<file path="src/rtl/piso_pkg.sv">
// Shared constants and FSM state encoding for the piso_tx_ctrl serial transmitter.
// The PARITY encoding exists only when PISO_TX_CTRL_PARITY_EN is defined.
package piso_pkg;

  localparam int DEFAULT_WIDTH = 8;

  localparam logic [2:0] ST_IDLE   = 3'd0;
  localparam logic [2:0] ST_LOAD   = 3'd1;
  localparam logic [2:0] ST_SHIFT  = 3'd2;
  localparam logic [2:0] ST_GAPW   = 3'd3;
  localparam logic [2:0] ST_PARITY = 3'd4;

  typedef enum logic [2:0] {
    IDLE  = ST_IDLE,
    LOAD  = ST_LOAD,
    SHIFT = ST_SHIFT,
    GAPW  = ST_GAPW
`ifdef PISO_TX_CTRL_PARITY_EN
    ,
    PARITY = ST_PARITY
`endif
  } state_t;

endpackage

</file>
<file path="src/rtl/piso.sv">
// Parallel-in serial-out shift register, MSB first; latch loads din, otherwise
// the register shifts left each cycle and ser fills the LSB.
module piso
  import piso_pkg::*;
#(
  parameter int WIDTH = DEFAULT_WIDTH
) (
  input  logic             clk,
  input  logic             latch,
  input  logic             rst,
  input  logic [WIDTH-1:0] din,
  input  logic             ser,
  output logic             dout
);

  logic [WIDTH-1:0] sr_q;

  always_ff @(posedge clk) begin
    if (rst) begin
      sr_q <= '0;
    end else if (latch) begin
      sr_q <= din;
    end else begin
      sr_q <= {sr_q[WIDTH-2:0], ser};
    end
  end

  assign dout = sr_q[WIDTH-1];

endmodule

</file>
<file path="src/rtl/piso_tx_ctrl.sv">
// Frame controller around a piso shifter: accept a word, send it MSB first, then idle GAP cycles.
// Define PISO_TX_CTRL_PARITY_EN to append an even parity bit after the data bits.
module piso_tx_ctrl
  import piso_pkg::*;
#(
  parameter int WIDTH = DEFAULT_WIDTH,
  parameter int GAP   = 1
) (
  input  logic             clk,
  input  logic             rst,
  input  logic [WIDTH-1:0] din,
  input  logic             din_valid,
  output logic             din_ready,
  output logic             dout,
  output logic             frame,
  output logic             busy,
  output logic             done
);

  localparam int CNT_W = $clog2(WIDTH + 1);
  localparam int GAP_W = (GAP > 1) ? $clog2(GAP + 1) : 1;
  localparam logic [CNT_W-1:0] LAST_BIT = CNT_W'(WIDTH - 1);
  localparam logic [GAP_W-1:0] LAST_GAP = GAP_W'((GAP > 0) ? GAP - 1 : 0);
  localparam state_t POST_DATA = (GAP > 0) ? GAPW : IDLE;

  state_t           state_q, state_d;
  logic [CNT_W-1:0] cnt_q;
  logic [GAP_W-1:0] gap_q;
  logic [WIDTH-1:0] hold_q;
  logic             latch;
  logic             piso_dout;
  logic             last_bit;

  assign last_bit = (cnt_q == LAST_BIT);

  piso #(.WIDTH(WIDTH)) u_piso (
    .clk  (clk),
    .latch(latch),
    .rst  (rst),
    .din  (hold_q),
    .ser  (1'b0),
    .dout (piso_dout)
  );

  // NOTE: registers take non-blocking assignments so every flop samples pre-edge values.
  always_ff @(posedge clk) begin
    if (rst) begin
      state_q <= IDLE;
    end else begin
      state_q <= state_d;
    end
  end

  always_ff @(posedge clk) begin
    if (rst) begin
      hold_q <= '0;
      cnt_q  <= '0;
      gap_q  <= '0;
    end else begin
      if (state_q == IDLE && din_valid) begin
        hold_q <= din;
      end
      // Both counters clear whenever their state is not active, so each starts at 0.
      cnt_q <= (state_q == SHIFT) ? cnt_q + CNT_W'(1) : '0;
      gap_q <= (state_q == GAPW) ? gap_q + GAP_W'(1) : '0;
    end
  end

  always_comb begin
    state_d = state_q;
    case (state_q)
      IDLE:  if (din_valid) state_d = LOAD;
      LOAD:  state_d = SHIFT;
      SHIFT: begin
        if (last_bit) begin
`ifdef PISO_TX_CTRL_PARITY_EN
          state_d = PARITY;
`else
          state_d = POST_DATA;
`endif
        end
      end
`ifdef PISO_TX_CTRL_PARITY_EN
      PARITY: state_d = POST_DATA;
`endif
      GAPW:  if (gap_q == LAST_GAP) state_d = IDLE;
      default: state_d = IDLE;
    endcase
  end

  // NOTE: every output gets a default first, so no path through the case infers a latch.
  always_comb begin
    din_ready = 1'b0;
    busy      = 1'b1;
    latch     = 1'b0;
    frame     = 1'b0;
    dout      = 1'b0;
    done      = 1'b0;
    case (state_q)
      IDLE: begin
        din_ready = 1'b1;
        busy      = 1'b0;
      end
      LOAD: latch = 1'b1;
      SHIFT: begin
        frame = 1'b1;
        dout  = piso_dout;
`ifndef PISO_TX_CTRL_PARITY_EN
        done  = last_bit;
`endif
      end
`ifdef PISO_TX_CTRL_PARITY_EN
      PARITY: begin
        frame = 1'b1;
        dout  = ^hold_q;
        done  = 1'b1;
      end
`endif
      default: ;
    endcase
  end

endmodule
</file>
<file path="config.mk">
export PLATFORM = ihp-sg13g2
export DESIGN_NAME = piso_tx_ctrl
export DESIGN_NICKNAME = d
export VERILOG_FILES = /design/src/rtl/piso_pkg.sv /design/src/rtl/piso.sv /design/src/rtl/piso_tx_ctrl.sv
export SDC_FILE = /design/constraint.sdc
export NUM_CORES = 1
export LEC_CHECK = 0
export BUFFER_PORTS_ARGS = -buffer_cell sg13g2_buf_2
export CORE_AREA = 24 24 87 90
export DETAILED_ROUTE_END_ITERATION = 8
export DIE_AREA = 0 0 111 114
export PLACE_DENSITY_LB_ADDON = 0.08
export SLEW_MARGIN = 10
export SYNTH_ARGS = -nofsm -noshare
export SYNTH_HDL_FRONTEND = slang
export SYNTH_SLANG_ARGS = --single-unit
</file>
<file path="constraint.sdc">
create_clock -name clk -period 0.8 [get_ports clk]
set_input_delay 0.08 -clock clk [delete_from_list [all_inputs] [get_ports clk]]
set_output_delay 0.08 -clock clk [all_outputs]
set_load 0.01 [all_outputs]
</file>
==> results.md, run 1 <==
- Run status: finished with violations
- Failing checks: negative setup slack
- Initial antenna violation count: 0
- Grt Metal4 use: 0%
- Maximum clock rate: 1090 MHz
- Post-synthesis sequential area ratio: around three fifths
- CP required: 0.72 ns
- GR Layer Usage Metal2: 8.72%
- Max H-tree Level: 2
- Core area: 3800 µm²
- WL/cell: about 19 µm
- Syn Area/Cell: around 18 µm²
- Pins over their fanout limit: 0
- First-pass GRT wire length: approximately 4800 µm
- Die span in y: around 110 µm
- Hold_buf cts: 0
- Tcrit/Tclk final: 114%
- Largest net degree at the start of global routing: 9
- Worst IR Drop VDD: approximately 11 mV
- Drt total wl: 3030 µm
- Area leader, netlist: dfrbpq_1
- N_taps: 0
- Post-DP HPWL: 2190 µm
- Port bufs: 15
- Clk buf depth: 2
- Final ANT Viol Nets: 0
- Setup Slack @ Placement: 0.0407 ns
- Syn Std Cell Area: around 1800 µm²
- Clock buffer count from CTS: 5
- Width of the chip: 111 µm
- Top Usage Layer GRT: Metal2
- Yosys reg bits: 23
- Leakage: about 100 nW
- CTS tree: built
- Placer Congestion: between 0.4 and 0.5
- Dpl cells: around 140
- Clock latency on the worst-skew pair: roughly 0.2 ns
- Slew Viols, Final: 0
- Clock Skew: about 0.0085 ns
- DRC Markers: 0
- Clock transition at path regs: around 0.070 ns
- Area growth, synth to finish: 30.5%
- RSZ-0062 raised after global routing: yes
- DIE AREA: around 13000 µm²
- Pwr Density: between 900 and 1000 nW/µm²
- Vias: 821
- Final hold violation count: 0
- DR iter-0 viols: 38
- Setup_tns: -0.243 ns
- Routing usage on Metal3: under 10%
- Sinks on Clock Net: 23
- Initial core utilization: between 40% and 50%
- Peak fanout along the critical path: 2
- Distinct cells, synth: 21
- Crit start category: register
- Yosys top cell area share: around three fifths
- Hold/Removal Path Class: in2reg
- Worst slew pin tran: 0.192 ns
- Post-route insts no fill: roughly 160
- Setup CP Type: reg2out
- Worst path arrival time: ~0.84 ns
- Overflow after GRT: 0
- Largest cells by area after synthesis: dfrbpq_1 61%, a21oi_1 7.9%, nand2_1 6.3%
- Max-cap viol count: 0
- GRT Total Usage: under 10%
- Min Tclk post-route: 0.916 ns
- Root buf cell: buf_2
- Gate count after technology mapping: just over 100
- Share of cells above drive strength 1: between 20 and 30%
- Vias per cell: ~5.2
- YS warnings: 1
- Vias in the first global route: roughly 860
- Drt pass-1 iters: 4
- Ports: 16
- Setup crit end kind: primary output
- Setup slack after layout: -0.116 ns
- Final net count: 169
- Worst slew margin: 92.3%
- Final setup vio count: 14
- # fillers: around 200
- Site Rows: 16
- Ant diodes: 0
Yosys cell counts:
library cell and count:
o21ai_1 8, nand2b_2 1, a21oi_1 16, nor3_1 3
dfrbpq_1 23, nor2_1 5, inv_1 3, nand3_1 9
buf_8 1, nand2_1 16, nand2b_1 2, xnor2_1 1
nor2_2 1, a22oi_1 1, nor2b_2 1, and2_1 2
inv_2 2, xor2_1 2, tiehi 1, or3_1 1
buf_2 3
cells by family (layout without fill, tap and decap cells):
| kind of cell | after synthesis | count (layout) | share of synthesized area (%) |
|---|---|---|---|
| other cells | 1 | 23 | 0.395 |
| simple gates | 41 | 41 | 19.0 |
| xor+xnor | 3 | 3 | 2.37 |
| compound gates | 25 | 25 | 12.4 |
| buf+inv | 9 | 42 | 4.45 |
| flops | 23 | 23 | 61.4 |
what timing repair did:
item,in CTS,in global routing
pin swaps,1,14
endpoints found under the setup margin,3,19
gates resized for setup,7,17
setup buffers,2,6
cells in the final DEF (no fill, tap or decap), types with 3 or more instances in the layout:
cell type  Yosys  routed
buf_8          1       6
o21ai_1        8       8
inv_2          2       4
buf_1          0      10
a21oi_1       16      12
dfrbpq_2       0       4
nand2_1       16      11
a21oi_2        0       4
tiehi          1      23
nor3_1         3       3
nand2_2        0       5
dfrbpq_1      23      19
nor2_1         5       5
nand3_1        9       9
buf_2          3      20
sequential cells by signal, indices dropped and copies added (netlist names):
register,cells
u_piso.sr_q,8
cnt_q,4
state_q,2
gap_q,1
hold_q,8
where the power goes:
part	total (mW)	switching, mW	internal [mW]
clock network	0.368	0.239	0.129
logic	0.199	0.104	0.0953
registers	1.61	0.0159	1.60
final cells by class:
class | instances | area (µm²) | area share [%]
tie | 23 | 167 | 6.96
timing repair buffer | 31 | 350 | 14.6
clock inverter | 1 | 5.44 | 0.227
inverter | 5 | 34.5 | 1.44
clock buffer | 5 | 45.4 | 1.89
sequential | 23 | 1130 | 47.3
multi-input combinational | 69 | 660 | 27.6
critical path, stage by stage, from the launching register on:
cell      delay, ns
dfrbpq_2       0.21
nand2b_1       0.12
or3_1          0.19
inv_2          0.04
buf_8          0.07
per-layer routing:
layer	routed length, µm	vias up	part of all wire, %
Metal1	-	445	-
Metal3	1370	13	45
Metal4	42	0	1.4
Metal2	1610	363	53
Metal5	0	-	0
path summary, 6_finish.rpt:
path                   start         end  slack [ns]  cells past startpoint
hold / removal           rst  state_q[0]        0.03                      2
setup / recovery  state_q[0]        done       -0.12                      4
hold reg to reg     cnt_q[0]    cnt_q[0]        0.28                      1
setup reg to reg  state_q[0]   hold_q[0]       -0.02                      6
per-stage QoR:
step / hold slack (ns) / utilization [%] / area, µm² / total power, mW
floorplan: 0.187 / - / 2000 / 1.74
global placement: 0.242 / 56.5 / 2150 / 1.79
detailed placement: 0.250 / 56.5 / 2150 / 1.79
CTS: 0.0275 / 58.6 / 2230 / 2.15
global route: 0.0112 / 63.0 / 2400 / 2.26
finish: 0.0260 / 63.0 / 2400 / 2.18
Note: power is estimated with default switching activity, not from simulation.
==> run 2, diff against run 1 <==
Settings changed: SKIP_CTS_REPAIR_TIMING set to 1.
==> run 2 against run 1 <==
  * The flow still finishes with violations (negative setup slack)
  * Worst hold slack improved by 0.0048 ns
  * Critical path depth did not move
  * Total power fell by 0.99%
  * Non-clock buffer count fell by 3
  * Cell count fell by 1.9%
  * Global-route usage barely moved
  * Sequential share of layout area rose by 1.9 points
  * Sequential power barely moved
  * Critical path type unchanged
  * Critical endpoint unchanged
  * Highest routed layer unchanged
==> results.md, run 2 (synthesis results as in run 1) <==
- Final setup vio count: 11
- Clock transition at path regs: about 0.070 ns
- Initial antenna violation count: 0
- Pins over their fanout limit: 0
- Setup CP Type: reg2out
- Share of cells above drive strength 1: a little under a quarter
- GRT Total Usage: 3.54%
- Failing checks: negative setup slack
- Die span in y: roughly 110 µm
- CTS tree: built
- Setup_tns: -0.234 ns
- Placed cell areas: ~2100 µm²
- Final ANT Viol Nets: 0
- First-pass GRT wire length: between 4000 and 5000 µm
- Top Registers: hold_q x8, u_piso.sr_q x8, cnt_q x4
- Sinks on Clock Net: 23
- Post-DP HPWL: roughly 2200 µm
- Vias in the first global route: ~850
- N_taps: 0
- R2r setup slk: -0.02 ns
- CP required: just over 0.7 ns
- Total power: approximately 2.2 mW
- Port bufs: 15
- Worst slew pin tran: 0.156 ns
- Largest net degree at the start of global routing: 9
- Overflow after GRT: 0
- Setup crit end kind: primary output
- Clock Skew: 0.00906 ns
- Area growth, synth to finish: 25.5%
- Clock latency on the worst-skew pair: 0.20 ns
- Clock buffer count from CTS: 5
- Hold/Removal Path Class: in2reg
- Pwr Density: about 940 nW/µm²
- Maximum clock rate: about 1100 MHz
- Placer Congestion: between 0.4 and 0.5
- Min Tclk post-route: between 0.9 and 1 ns
- Worst IR Drop VDD: around 10 mV
- Vias: ~800
- Worst hold slack: between 0.03 and 0.04 ns
- Crit start category: register
- Initial core utilization: around half
- Finished Cell Area: about 2300 µm²
- RSZ-0062 raised after global routing: yes
- Final net count: approximately 170
- Ant diodes: 0
- DIE AREA: between 10000 and 15000 µm²
- Peak fanout along the critical path: 4
- Setup slack after layout: -0.118 ns
- Worst path arrival time: between 0.8 and 0.9 ns
- Commonest non-fill, non-tap cell in the layout: tiehi
- Run status: finished with violations
- Vias per cell: 5.14
- Clk buf depth: 2
- Ports: 16
- Max H-tree Level: 2
- Width of the chip: roughly 110 µm
- Worst slew margin: between 90% and 100%
- Drt total wl: a little under 3000 µm
- Final hold violation count: 0
- DR iter-0 viols: between 50 and 60
- WL/cell: around 19 µm
- Tcrit/Tclk final: 115%
- Root buf cell: buf_2
- DRC Markers: 0
- Core area: 3800 µm²
- Max-cap viol count: 0
- Slew Viols, Final: 0
- Site Rows: 16
- Leakage: 103 nW
- Most frequent cells in the layout: 23 x tiehi, 20 x buf_2, 19 x dfrbpq_1
- Drt pass-1 iters: 4
[run 2: cell types whose count changed in the layout (fill, tap and decap cells not counted)]
cell     before  now
a21oi_1      12   16
a21oi_2       4    0
nand2_1      11   15
nand2_2       5    1
buf_8         6    4
buf_1        10    9
inv_1         2    3
inv_2         4    3
[run 2: area by class of cell]
| cell class | instances | area (µm²) |
|---|---|---|
| fill | 208 | 1500 |
| sequential | 23 | 1130 |
| multi-input combinational | 69 | 624 |
| clock inverter | 1 | 5.44 |
| tie | 23 | 167 |
| timing repair buffer | 28 | 296 |
| clock buffer | 5 | 45.4 |
| inverter | 5 | 32.7 |
[run 2: report_power, final]
part | switching, mW | internal (mW)
registers | 0.0146 | 1.60
clock network | 0.238 | 0.129
logic | 0.0974 | 0.0823
[run 2: path summary, 6_finish.rpt]
check / from / to / cells after the start
max: cnt_q[0] / done / 4
min: rst / state_q[0] / 2
max reg2reg: state_q[0] / hold_q[0] / 6
min reg2reg: gap_q / gap_q / 1
[run 2: worst max-delay path, stage by stage, from the launching register on]
cell and delay [ns]:
dfrbpq_2 0.21, nand3_1 0.11, or3_1 0.19, inv_2 0.05
buf_8 0.07
[run 2: layer usage]
metal	vias up	part of all wire (%)	wire length [µm]	global-route usage [%]
Metal1	441	-	-	-
Metal2	343	53	1570	8.68
Metal3	8	46	1350	5.85
Metal4	0	0.75	22	0
Metal5	-	0	0	0
[run 2: stage by stage]
| step | utilization, % | setup slack [ns] | std cells |
|---|---|---|---|
| final | 60.6 | -0.118 | 154 |
| after global placement | 56.5 | 0.0677 | 143 |
| after detailed placement | 56.5 | 0.0407 | 143 |
| after global routing | 60.6 | -0.203 | 154 |
| after CTS | 57.8 | -0.153 | 149 |
| after floorplan | - | 0.115 | 124 |
==> run 3, diff against run 2 <==
Settings changed: SETUP_SLACK_MARGIN set to 0.02.
==> run 3 against run 2 <==
  * The flow still finishes with violations (negative setup slack)
  * Register-to-register slack about the same
  * Critical path depth did not move
  * Fmax up 2.6%
  * Clock-buffer cell count unchanged
  * First-iteration DRC count stayed put
  * Via count grew 1.8%
==> results.md, run 3 (synthesis results as in run 1) <==
- Worst hold slack: approximately 0.029 ns
- N_taps: 0
- Max-cap viol count: 0
- Tcrit/Tclk final: 112%
- Setup_tns: -0.256 ns
- DIE AREA: around 13000 µm²
- WL/cell: roughly 19 µm
- DR iter-0 viols: 51
- Final hold violation count: 0
- Overflow after GRT: 0
- Area growth, synth to finish: 29.2%
- Commonest non-fill, non-tap cell in the layout: tiehi
- RSZ-0062 raised after global routing: yes
- Post-DP HPWL: 2190 µm
- Placer Congestion: 0.479
- Worst slew margin: 93.3%
- Worst IR Drop VDD: ~11 mV
- Initial antenna violation count: 0
- First-pass GRT wire length: 4750 µm
- Placed cell areas: roughly 2100 µm²
- Hold/Removal Path Class: in2reg
- Ports: 16
- Peak fanout along the critical path: 4
- Clock Skew: around 0.0072 ns
- Pins over their fanout limit: 0
- CP cell instances: nand3_1 -> or3_1 -> inv_2 -> buf_8
- Share of cells above drive strength 1: between 20% and 30%
- Finished Cell Area: approximately 2400 µm²
- Vias in the first global route: ~850
- Vias per cell: a little over 5
- Root buf cell: buf_2
- Slowest-stage cell, CP: dfrbpq_2
- Ant diodes: 0
- Max H-tree Level: 2
- Crit start category: register
- Site Rows: 16
- Setup crit end kind: primary output
- Final ANT Viol Nets: 0
- Drt pass-1 iters: 4
- Worst path arrival time: 0.81 ns
- Clock latency on the worst-skew pair: about 0.20 ns
- Clock transition at path regs: approximately 0.07 ns
- Total power: roughly 2.2 mW
- Final net count: 169
- Clk buf depth: 2
- Crit path buf inv count: 2
- Initial core utilization: 48.3%
- CTS tree: built
- CP peak stage delay: ~0.21 ns
- Core area: about 3800 µm²
- GRT Total Usage: around 3.5%
- Maximum clock rate: between 1000 and 1500 MHz
- Top Registers: hold_q x8, u_piso.sr_q x8, cnt_q x4
- Run status: finished with violations
- Vias: 806
- Pwr Density: slightly above 900 nW/µm²
- Die span in y: about 110 µm
- # fillers: 199
- Worst slew pin tran: approximately 0.17 ns
- Sinks on Clock Net: 23
- Leakage: between 100 and 150 nW
- DRC Markers: 0
- Setup slack after layout: -0.0950 ns
- Most frequent cells in the layout: 23 x tiehi, 22 x buf_2, 19 x dfrbpq_1
- Min Tclk post-route: 0.895 ns
- Clock buffer count from CTS: 5
- Drt total wl: ~3000 µm
- Failing checks: negative setup slack
- Setup CP Type: reg2out
- Slew Viols, Final: 0
- Final setup vio count: 11
- Port bufs: 15
- Crit path max-delay family: simple AND/OR/NAND/NOR gates
- Largest net degree at the start of global routing: 9
- CP required: between 0.7 and 0.8 ns
- Width of the chip: around 110 µm
## run 3: changes by cell type in the layout (fill, tap and decap cells not counted)
cell and change:
nand2_2 +4, buf_8 +1, nand2_1 -4, buf_2 +2, a21oi_1 -2, a21oi_2 +2
## run 3: routing by layer
layer	vias up	routed length [µm]	global-route usage (%)
Metal3	8	1340	5.85
Metal1	445	-	-
Metal2	353	1620	8.68
Metal4	0	19	0
Metal5	-	0	0
## run 3: layout make-up
cell class	count	area, µm²	share of cell area [%]
clock buffer	5	45.4	1.91
clock inverter	1	5.44	0.230
inverter	5	32.7	1.38
multi-input combinational	69	650	27.4
sequential	23	1130	47.8
tie	23	167	7.04
timing repair buffer	31	337	14.2
## run 3: power breakdown
part           switching (mW)  internal (mW)  total, mW
clock network           0.237          0.129      0.366
logic                   0.102         0.0922      0.194
registers              0.0158           1.60       1.61
total                   0.355           1.82       2.17
## run 3: final timing paths
check / start / end / slack (ns) / cells after the start
min: rst / state_q[0] / 0.03 / 2
max: cnt_q[0] / done / -0.09 / 4
min reg2reg: gap_q / gap_q / 0.28 / 1
max reg2reg: state_q[0] / hold_q[0] / -0.02 / 6
## run 3: metrics by stage
stage / std cells / worst slack (ns) / utilization (%)
global route: 157 / -0.181 / 62.4
global placement: 143 / 0.0677 / 56.5
floorplan: 124 / 0.115 / -
detailed placement: 143 / 0.0407 / 56.5
CTS: 149 / -0.153 / 57.8
finish: 157 / -0.0950 / 62.4
